## src/rtl/qick_vec_pulser_pkg.sv

```systemverilog
// Shared definitions for the vector pulse scheduler.
//   state_t        : command FSM states (idle / counting down start delay)
//   *_DW_DEF       : default vector, pulse-length and delay widths
package qick_vec_pulser_pkg;

    localparam int unsigned OUT_DW_DEF = 16;
    localparam int unsigned LEN_DW_DEF = 16;
    localparam int unsigned DLY_DW_DEF = 16;

    typedef enum logic {
        ST_IDLE = 1'b0,
        ST_DLY  = 1'b1
    } state_t;

endpackage

```

## src/rtl/qick_pulse_cnt.sv

```systemverilog
// One trigger channel: a down-counter plus a registered output bit.
//   clk_i, rst_ni : clock, asynchronous active-low reset
//   load_i        : fire this channel (reloads len_i, also while already running)
//   len_i         : pulse length in cycles, non-zero whenever load_i is set
//   clr_i         : synchronous abort, wins over load_i
//   dout_o        : pulse output, straight from a flop
//   active_o      : counter non-zero (channel currently pulsing)
module qick_pulse_cnt #(
    parameter int unsigned LEN_DW = 16
) (
    input  logic              clk_i,
    input  logic              rst_ni,
    input  logic              load_i,
    input  logic [LEN_DW-1:0] len_i,
    input  logic              clr_i,
    output logic              dout_o,
    output logic              active_o
);

    logic [LEN_DW-1:0] cnt;

    always_ff @(posedge clk_i or negedge rst_ni) begin
        if (!rst_ni) begin
            cnt    <= '0;
            dout_o <= 1'b0;
        end else if (clr_i) begin
            cnt    <= '0;
            dout_o <= 1'b0;
        end else if (load_i) begin
            cnt    <= len_i;
            dout_o <= 1'b1;
        end else if (cnt != '0) begin
            // Output drops on the same edge the counter reaches zero.
            cnt    <= cnt - 1'b1;
            dout_o <= (cnt != LEN_DW'(1));
        end
    end

    assign active_o = (cnt != '0);

endmodule

```

## src/rtl/qick_vec_pulser.sv

```systemverilog
// Timed pulse scheduler for a trigger vector. A command (mask, delay, length)
// is accepted over valid/ready; after the delay each masked bit is driven
// high for exactly 'length' cycles. Bits run independently.
//   clk_i, rst_ni   : clock, asynchronous active-low reset
//   cmd_valid_i     : command valid
//   cmd_ready_o     : command ready (idle, not clearing, not in reset)
//   cmd_mask_i      : bits to pulse
//   cmd_dly_i       : start delay in cycles
//   cmd_len_i       : pulse length in cycles
//   clr_i           : synchronous abort of everything, blocks acceptance
//   dout_o          : trigger vector (registered)
//   busy_o          : delay pending or any output bit high
//   retrig_o        : sticky flag, a fire reloaded a bit that was still high
module qick_vec_pulser
    import qick_vec_pulser_pkg::*;
#(
    parameter int unsigned OUT_DW = OUT_DW_DEF,
    parameter int unsigned LEN_DW = LEN_DW_DEF,
    parameter int unsigned DLY_DW = DLY_DW_DEF
) (
    input  logic              clk_i,
    input  logic              rst_ni,
    input  logic              cmd_valid_i,
    output logic              cmd_ready_o,
    input  logic [OUT_DW-1:0] cmd_mask_i,
    input  logic [DLY_DW-1:0] cmd_dly_i,
    input  logic [LEN_DW-1:0] cmd_len_i,
    input  logic              clr_i,
    output logic [OUT_DW-1:0] dout_o,
    output logic              busy_o,
    output logic              retrig_o
);

    state_t            state, state_nx;
    logic [DLY_DW-1:0] dly_cnt, dly_nx;
    logic [OUT_DW-1:0] mask_q;
    logic [LEN_DW-1:0] len_q;
    logic              capture;
    logic              fire;
    logic [OUT_DW-1:0] fire_mask;
    logic [LEN_DW-1:0] fire_len;
    logic [OUT_DW-1:0] load;
    logic [OUT_DW-1:0] active;

    assign cmd_ready_o = rst_ni & (state == ST_IDLE) & ~clr_i;

    always_ff @(posedge clk_i or negedge rst_ni) begin
        if (!rst_ni) begin
            state   <= ST_IDLE;
            dly_cnt <= '0;
        end else begin
            state   <= state_nx;
            dly_cnt <= dly_nx;
        end
    end

    // Delayed commands are held here; immediate ones fire straight from the inputs.
    always_ff @(posedge clk_i or negedge rst_ni) begin
        if (!rst_ni) begin
            mask_q <= '0;
            len_q  <= '0;
        end else if (capture) begin
            mask_q <= cmd_mask_i;
            len_q  <= cmd_len_i;
        end
    end

    always_comb begin
        state_nx  = state;
        dly_nx    = dly_cnt;
        capture   = 1'b0;
        fire      = 1'b0;
        fire_mask = mask_q;
        fire_len  = len_q;
        if (clr_i) begin
            state_nx = ST_IDLE;
            dly_nx   = '0;
        end else begin
            unique case (state)
                ST_IDLE: begin
                    if (cmd_valid_i && cmd_ready_o) begin
                        if (cmd_dly_i == '0) begin
                            fire      = 1'b1;
                            fire_mask = cmd_mask_i;
                            fire_len  = cmd_len_i;
                        end else begin
                            state_nx = ST_DLY;
                            dly_nx   = cmd_dly_i;
                            capture  = 1'b1;
                        end
                    end
                end
                ST_DLY: begin
                    // Counter holds D in the first delay cycle, so it reads 1 in cycle D.
                    if (dly_cnt <= DLY_DW'(1)) begin
                        fire     = 1'b1;
                        state_nx = ST_IDLE;
                        dly_nx   = '0;
                    end else begin
                        dly_nx = dly_cnt - 1'b1;
                    end
                end
                default: begin
                    state_nx = ST_IDLE;
                    dly_nx   = '0;
                end
            endcase
        end
    end

    assign load = (fire && fire_len != '0) ? fire_mask : '0;

    for (genvar i = 0; i < OUT_DW; i++) begin : g_bit
        qick_pulse_cnt #(
            .LEN_DW(LEN_DW)
        ) u_cnt (
            .clk_i    (clk_i),
            .rst_ni   (rst_ni),
            .load_i   (load[i]),
            .len_i    (fire_len),
            .clr_i    (clr_i),
            .dout_o   (dout_o[i]),
            .active_o (active[i])
        );
    end

    always_ff @(posedge clk_i or negedge rst_ni) begin
        if (!rst_ni) begin
            retrig_o <= 1'b0;
        end else if (clr_i) begin
            retrig_o <= 1'b0;
        end else if ((load & active) != '0) begin
            retrig_o <= 1'b1;
        end
    end

    assign busy_o = (state != ST_IDLE) | (dout_o != '0);

endmodule

```

## config.mk

```make
export PLATFORM = ihp-sg13g2
export DESIGN_NAME = qick_vec_pulser
export DESIGN_NICKNAME = d
export VERILOG_FILES = /design/src/rtl/qick_vec_pulser_pkg.sv /design/src/rtl/qick_pulse_cnt.sv /design/src/rtl/qick_vec_pulser.sv
export SDC_FILE = /design/constraint.sdc
export NUM_CORES = 1
export LEC_CHECK = 0
export BUFFER_PORTS_ARGS = -buffer_cell sg13g2_buf_2
export CAP_MARGIN = 20
export CORE_MARGIN = 25
export CORE_UTILIZATION = 45
export DETAILED_ROUTE_END_ITERATION = 7
export GPL_ROUTABILITY_DRIVEN = 1
export PLACE_DENSITY_LB_ADDON = 0.1
export SETUP_SLACK_MARGIN = 0.2
export SLEW_MARGIN = 0
export SYNTH_ARGS = -nofsm -noshare
export SYNTH_HDL_FRONTEND = slang
export SYNTH_HIERARCHICAL = 1
export SYNTH_SLANG_ARGS = --single-unit
```

## constraint.sdc

```tcl
create_clock -name clk_i -period 1.9 [get_ports clk_i]
set_input_delay 0.19 -clock clk_i [delete_from_list [all_inputs] [get_ports clk_i]]
set_output_delay 0.19 -clock clk_i [all_outputs]
set_load 0.005 [all_outputs]
```

==> flow_metrics.tcl, run 1 <==
set metrics [dict create \
    status "completed" \
    avgRoutedWirePerCell_um 31.9 \
    yosysTopAreaCellShare_pct 43.8 \
    cp_data_arrival_time_ns 1.89 \
    io_buffers 70 \
    dp_hpwl_mm 65.9 \
    drv_fanout 0 \
    place_area_um2 39200 \
    power.ir.vdd_worst_mv 23.3 \
    fill_cells 4307 \
    pwr_density_cell_nw_per_um2 775 \
    setup_violations 0 \
    period_minus_slack_ns 1.74 \
    clock_path_buffers 3 \
    gp_congestion 0.517 \
    clkTransAtPathRegs_ns 0.03 \
    drive_gt1_share_pct 23.1 \
    min_path_cells 3 \
    area_growth_pct 22.7 \
    slew_headroom_pct 82.6 \
    fin_skew_ns 0.00855 \
    reg2reg_from "len_q[6]$_DFFE_PN0P_" \
    drc_errors 0 \
    grt_max_degree 9 \
    final_common_cell "dfrbpq_1" \
    yosysWarnings 19 \
    grt_pass1_vias 18800 \
    clk_latency_ns 0.29 \
    rsz0062_at_grt "true" \
    holdCritStartpoint "cmd_dly_i[13]" \
    grt.overflow.total 0 \
    numCtsBuffers 50 \
    cts_sinks 322 \
    max_freq_mhz 574 \
    io_pins 71 \
    regToRegSetupSlack_ns 0.16 \
    grt_pass1_wl_mm 133 \
    postLayoutCoreUtil_pct 55.9 \
    initial_core_util_pct 45.6 \
    fin_crit_sh_pct 91.6 \
    fin_area_um2 44100 \
    cp_max_fo 8 \
    synth_seq_cells 322 \
    yosysUniqueCellTypes 32 \
    totalWireLength_mm 88.5 \
    p_total_uw 34200 \
    required_ns 2.05 \
    hp-class "input port to register" \
    vias 18800 \
    die_y_um 333 \
    grt.total_usage_pct 10.1 \
    synth_area_leaders "dfrbpq_1 (44%), a21oi_1 (6.7%), o21ai_1 (6.2%)" \
    seqCellArea_um2 15800 \
    drtPass1Iterations 5 \
    rows 74 \
    dieWidth_um 333 \
    cts_tree "built" \
    fin_nets 2818 \
    drt_iter0_drc 1107 \
    start_kind "register" \
    final_cell_mix "dfrbpq_1 (318), o21ai_1 (247), a21oi_1 (226)" \
    vias_per_cell 6.77 \
    tightest_slew_ns 0.436 \
    hold_viol 0 \
    rr_endpoint "g_bit[4].u_cnt/cnt[5]$_DFFE_PN0P_" \
    end_kind "register" \
    htree_levels 3 \
    multi_input_area_um2 18700 \
    cellLeakagePower_uw 2.48 \
    slew_viol_final 0 \
    path_class "register to register" \
    root_buffer "buf_16" \
    netlist_area_um2 36000 \
    syn_inst 2331 \
    drv_cap 0 \
    n_antenna_cell 0 \
    syn_nets 2383 \
    synth_flop_cell "dfrbpq_1" \
    synth.avg_cell_area_um2 15.4 \
    core-area_um2 78900 \
    ys_seq_area_share_pct 43.8 \
    taps 0 \
    antenna_found_initial 0 \
    r2r.worst_path.cells 12 \
    fp.dieArea_um2 111000 \
    ant_nets 0 \
    synth_top_area_cell "dfrbpq_1" \
    min_to "dly_cnt[13]$_DFFE_PN0P_" \
]
[per-stage QoR]
stage / hold WS (ns) / worst slack [ns] / instances / setup TNS [ns]
finish: 0.112 / 0.159 / 2772 / 0
CTS: 0.0627 / 0.170 / 2743 / 0
floorplan: 0.246 / 0.0113 / 2331 / 0
detailed placement: 0.294 / -0.237 / 2676 / -9.56
global route: 0.0727 / 0.0255 / 2772 / 0
global placement: 0.284 / -0.218 / 2674 / -4.52
[Yosys cell counts (32+ instances only)]
library cell / count
o21ai_1: 247
nor4_1: 62
nor3_1: 113
nand4_1: 45
nand3_1: 53
buf_2: 45
a221oi_1: 32
and2_1: 38
nor4_2: 38
mux2_1: 66
inv_1: 189
dfrbpq_1: 322
nor3_2: 49
a21oi_1: 265
xnor2_1: 64
or2_1: 34
or3_1: 32
nor2_1: 226
buf_1: 49
nand2_1: 90
xor2_1: 32
nor2b_1: 83
or4_1: 50
[layout make-up]
| type | count | area share, % |
|---|---|---|
| clock buffer | 58 | 5.96 |
| multi-input combinational | 1702 | 42.3 |
| sequential | 322 | 35.8 |
| timing repair buffer | 501 | 13.5 |
| inverter | 189 | 2.40 |
[how the worst max path moves through the flow]
stage | slack, ns | to | cells after the start | start
finish | 0.16 | g_bit[4].u_cnt/cnt[5]$_DFFE_PN0P_ | 12 | len_q[6]$_DFFE_PN0P_
global route | 0.03 | g_bit[5].u_cnt/cnt[4]$_DFFE_PN0P_ | 13 | len_q[14]$_DFFE_PN0P_
CTS | 0.17 | g_bit[15].u_cnt/cnt[11]$_DFFE_PN0P_ | 12 | dly_cnt[2]$_DFFE_PN0P_
detailed placement | -0.24 | g_bit[0].u_cnt/cnt[7]$_DFFE_PN0P_ | 12 | cmd_dly_i[11]
global placement | -0.22 | g_bit[0].u_cnt/cnt[7]$_DFFE_PN0P_ | 12 | cmd_dly_i[11]
floorplan | 0.01 | g_bit[10].u_cnt/cnt[11]$_DFFE_PN0P_ | 13 | cmd_dly_i[11]
[timing repair]
action	4_1_cts	5_1_grt
hold buffers	0	0
gates resized for setup	59	281
gates cloned	0	0
pin swaps	14	83
setup buffers	9	29
setup endpoints to repair	266	264
hold endpoints to repair	0	0
[where the power goes]
| group | total, uW | internal [uW] | switching (uW) |
|---|---|---|---|
| clock | 6680 | 4430 | 2240 |
| combinational | 13500 | 6210 | 7300 |
| sequential | 14000 | 12400 | 1630 |
| total | 34200 | 23000 | 11200 |
[metal layers]
metal	vias to the layer above	track usage (%)	wire, um
Metal4	8	0.228	2850
Metal5	-	0	35
Metal1	9387	-	-
Metal3	460	16.9	40800
Metal2	8916	23.8	44800
[sequential cells by signal (all words and copies together) (netlist names)]
register and count:
dly_cnt 16, g_bit.u_cnt/cnt 256, g_bit.u_cnt/dout_o 16, len_q 16
mask_q 16, retrig_o 1, state 1
[logic make-up (layout without fill, tap and decap cells)]
family	after synthesis	after routing	synth area share, %
buffers and inverters	307	748	6.38
AO/OA/AOI/OAI	574	574	15.2
multiplexers	66	66	3.33
AND/OR/NAND/NOR	966	966	27.4
XOR/XNOR	96	96	3.87
flip-flops	322	322	43.8
[worst max-delay path, cell delays in order, from the launching register on]
cell and delay (ns):
dfrbpq_1 0.19, nor4_1 0.17, nand4_1 0.17, nand2_1 0.07, o21ai_1 0.07, buf_2 0.11
buf_8 0.10, and2_2 0.10, inv_2 0.04, nand4_1 0.11, o21ai_1 0.23, buf_4 0.19
a221oi_1 0.05
Power figures use the tool's default switching activity.
==> run 2: changes to the inputs <==
--- a/config.mk
+++ b/config.mk
@@ -9,6 +9,7 @@
 export CAP_MARGIN = 20
 export CORE_MARGIN = 25
 export CORE_UTILIZATION = 45
+export CTS_CLUSTER_DIAMETER = 200
 export DETAILED_ROUTE_END_ITERATION = 7
 export GPL_ROUTABILITY_DRIVEN = 1
 export PLACE_DENSITY_LB_ADDON = 0.1
@@ -16,5 +17,4 @@
 export SLEW_MARGIN = 0
 export SYNTH_ARGS = -nofsm -noshare
 export SYNTH_HDL_FRONTEND = slang
-export SYNTH_HIERARCHICAL = 1
 export SYNTH_SLANG_ARGS = --single-unit
==> flow_metrics.tcl, run 2 <==
set metrics [dict create \
    synth.avg_cell_area_um2 15.7 \
    period_minus_slack_ns 1.73 \
    avgRoutedWirePerCell_um 33.7 \
    grt_pass1_vias 16700 \
    clk_latency_ns 0.28 \
    grt_max_degree 9 \
    metal4_wirelength_mm 1.93 \
    cp_data_arrival_time_ns 1.90 \
    drv_fanout 0 \
    yosysWarnings 1 \
    synth_commonest_cells "dfrbpq_1 (322), nand2_1 (191), o21ai_1 (190)" \
    power.ir.vdd_worst_mv 8.82 \
    drc_errors 0 \
    ys_seq_area_share_pct 44.0 \
    yosysTopAreaCellShare_pct 44.0 \
    io_pins 71 \
    fin_nets 2536 \
    wirelength_metal2_mm 42.2 \
    synth_area_leaders "dfrbpq_1 (44%), o21ai_1 (4.8%), nand2_1 (3.9%)" \
    slew_headroom_pct 85.9 \
    cts_tree "built" \
    pwr-share-comb_pct 32.6 \
    taps 0 \
    place_area_um2 36200 \
    required_ns 2.07 \
    vias 16700 \
    dr_wl_metal3_mm 39.7 \
    syn_nets 2340 \
    syn_inst 2288 \
    p_total_uw 29400 \
    fin_tns_setup_ns 0 \
    slew_viol_final 0 \
    netSwitchingPower_uw 8630 \
    area_growth_pct 10.5 \
    fin_skew_ns 0.00704 \
    intPower_uw 20700 \
    status "completed" \
    drtPass1Iterations 5 \
    fp.dieArea_um2 110000 \
    vias_per_cell 6.69 \
    dieWidth_um 332 \
    n_antenna_cell 0 \
    start_kind "input port" \
    synth_top_area_cell "dfrbpq_1" \
    clock_path_buffers 3 \
    antenna_found_initial 0 \
    path_class "input port to register" \
    die_y_um 332 \
    pwr-share-seq_pct 44.7 \
    gp_congestion 0.512 \
    core-area_um2 78800 \
    yosysUniqueCellTypes 35 \
    drt_iter0_drc 927 \
    cp_max_fo 8 \
    hp-class "input port to register" \
    place_inst 2378 \
    initial_core_util_pct 45.5 \
    holdCritStartpoint "cmd_mask_i[4]" \
    clkTransAtPathRegs_ns 0.03 \
    cp-startpoint "cmd_dly_i[10]" \
    reg2reg_from "g_bit[12].u_cnt.cnt[8]$_DFFE_PN0P_" \
    synth_flop_cell "dfrbpq_1" \
    htree_levels 3 \
    switching_share_pct 29.4 \
    fin_area_um2 39600 \
    regMostFlops "g_bit.u_cnt.cnt" \
    hold_viol 0 \
    io_buffers 70 \
    drv_cap 0 \
    synth_seq_cells 322 \
    root_buffer "buf_16" \
    fin_cells 2490 \
    grt.overflow.total 0 \
    rsz0062_at_grt "true" \
    largest_reg_flops 256 \
    netlist_area_um2 35800 \
    final_common_cell "dfrbpq_1" \
    dp_hpwl_mm 63.5 \
    totalWireLength_mm 83.9 \
    synth_most_common_cell "dfrbpq_1" \
    final_cell_mix "dfrbpq_1 (318), buf_1 (235), nand2_1 (190), o21ai_1 (190), nor2_1 (185)" \
    fill_cells 4584 \
    grt_pass1_wl_mm 124 \
    numCtsBuffers 50 \
    postLayoutCoreUtil_pct 50.2 \
    cellLeakagePower_uw 2.68 \
    topRoutingLayerUsed "Metal5" \
    hold_buffers 0 \
    pwr_density_cell_nw_per_um2 742 \
    cts_sinks 322 \
    drive_gt1_share_pct 14.5 \
    grt.total_usage_pct 9.67 \
    fin_crit_sh_pct 91.1 \
    max_freq_mhz 578 \
    end_kind "register" \
    clkPwrFrac_pct 22.7 \
    setup_violations 0 \
    rows 74 \
    tightest_slew_ns 0.353 \
    ant_nets 0 \
]
## run 2: cell count changes after synthesis, sizes merged, moves of 26 or more
cell	before	now
a21oi	265	144
nand4	45	19
nand3	53	124
buf	118	295
nand2b	0	72
o21ai	247	190
nand2	107	211
inv	189	44
nor2	228	188
nor4	100	70
or4	66	14
## run 2: cell type report
class	count	area [um^2]	area share (%)
Clock buffer	58	2630	6.64
Multi-Input combinational cell	1627	16500	41.8
Inverter	44	240	0.605
Timing Repair Buffer	439	4400	11.1
Sequential cell	322	15800	39.9
## run 2: cells by family (layout without fill, tap and decap cells)
logic type      Yosys count  in the layout  share of synthesized area, %
mux                      62             62                          3.14
xor+xnor                116            116                          4.70
buf+inv                 339            541                          10.2
simple gates           1054           1054                          27.3
flops                   322            322                          44.0
compound gates          395            395                          10.7
## run 2: metrics by stage
step,worst slack (ns),hold WS [ns]
floorplan,0.413,0.279
global placement,-0.0936,0.294
detailed placement,-0.130,0.295
CTS,0.201,0.0481
global route,0.0902,0.0541
finish,0.169,0.0974
## run 2: final timing paths
| check | end | slack (ns) | depth (start not counted) |
|---|---|---|---|
| setup / recovery | retrig_o$_DFFE_PN0P_ | 0.17 | 10 |
| hold / removal | mask_q[4]$_DFFE_PN0P_ | 0.1 | 3 |
| setup reg to reg | retrig_o$_DFFE_PN0P_ | 0.18 | 7 |
| hold reg to reg | mask_q[10]$_DFFE_PN0P_ | 0.31 | 2 |
| max in group asynchronous | g_bit[5].u_cnt.cnt[5]$_DFFE_PN0P_ | 0.52 | 6 |
| min in group asynchronous | mask_q[7]$_DFFE_PN0P_ | 0.37 | 2 |
## run 2: worst max-delay path: stages
cell and delay [ns]:
buf_2 0.07, nor4_2 0.18, and4_2 0.27, buf_2 0.16, buf_1 0.14, a22oi_1 0.09, a221oi_1 0.25, and4_1 0.19
nand4_1 0.18, a21o_1 0.16
## run 2: metal layers
metal   track usage [%]  up-vias
Metal1                -     8432
Metal2             22.6     7938
Metal3             16.6      287
Metal4           0.0533        2
Metal5                0        -
## run 2: power by group through the flow
stage          registers, uW  clock network, uW  logic [uW]
6_report               13100               6650        9580
5_1_grt                13300               6940       10600
4_1_cts                13100               6680        9410
3_5_place_dp           13200                  0        9310
3_3_place_gp           13100                  0        9230
2_1_floorplan          12500                  0        7750
## run 2: repair_timing
item                                    CTS  global route
setup buffers                             9            45
pin swaps                                15            32
resized for setup                         8            68
endpoints found under the setup margin  103           234
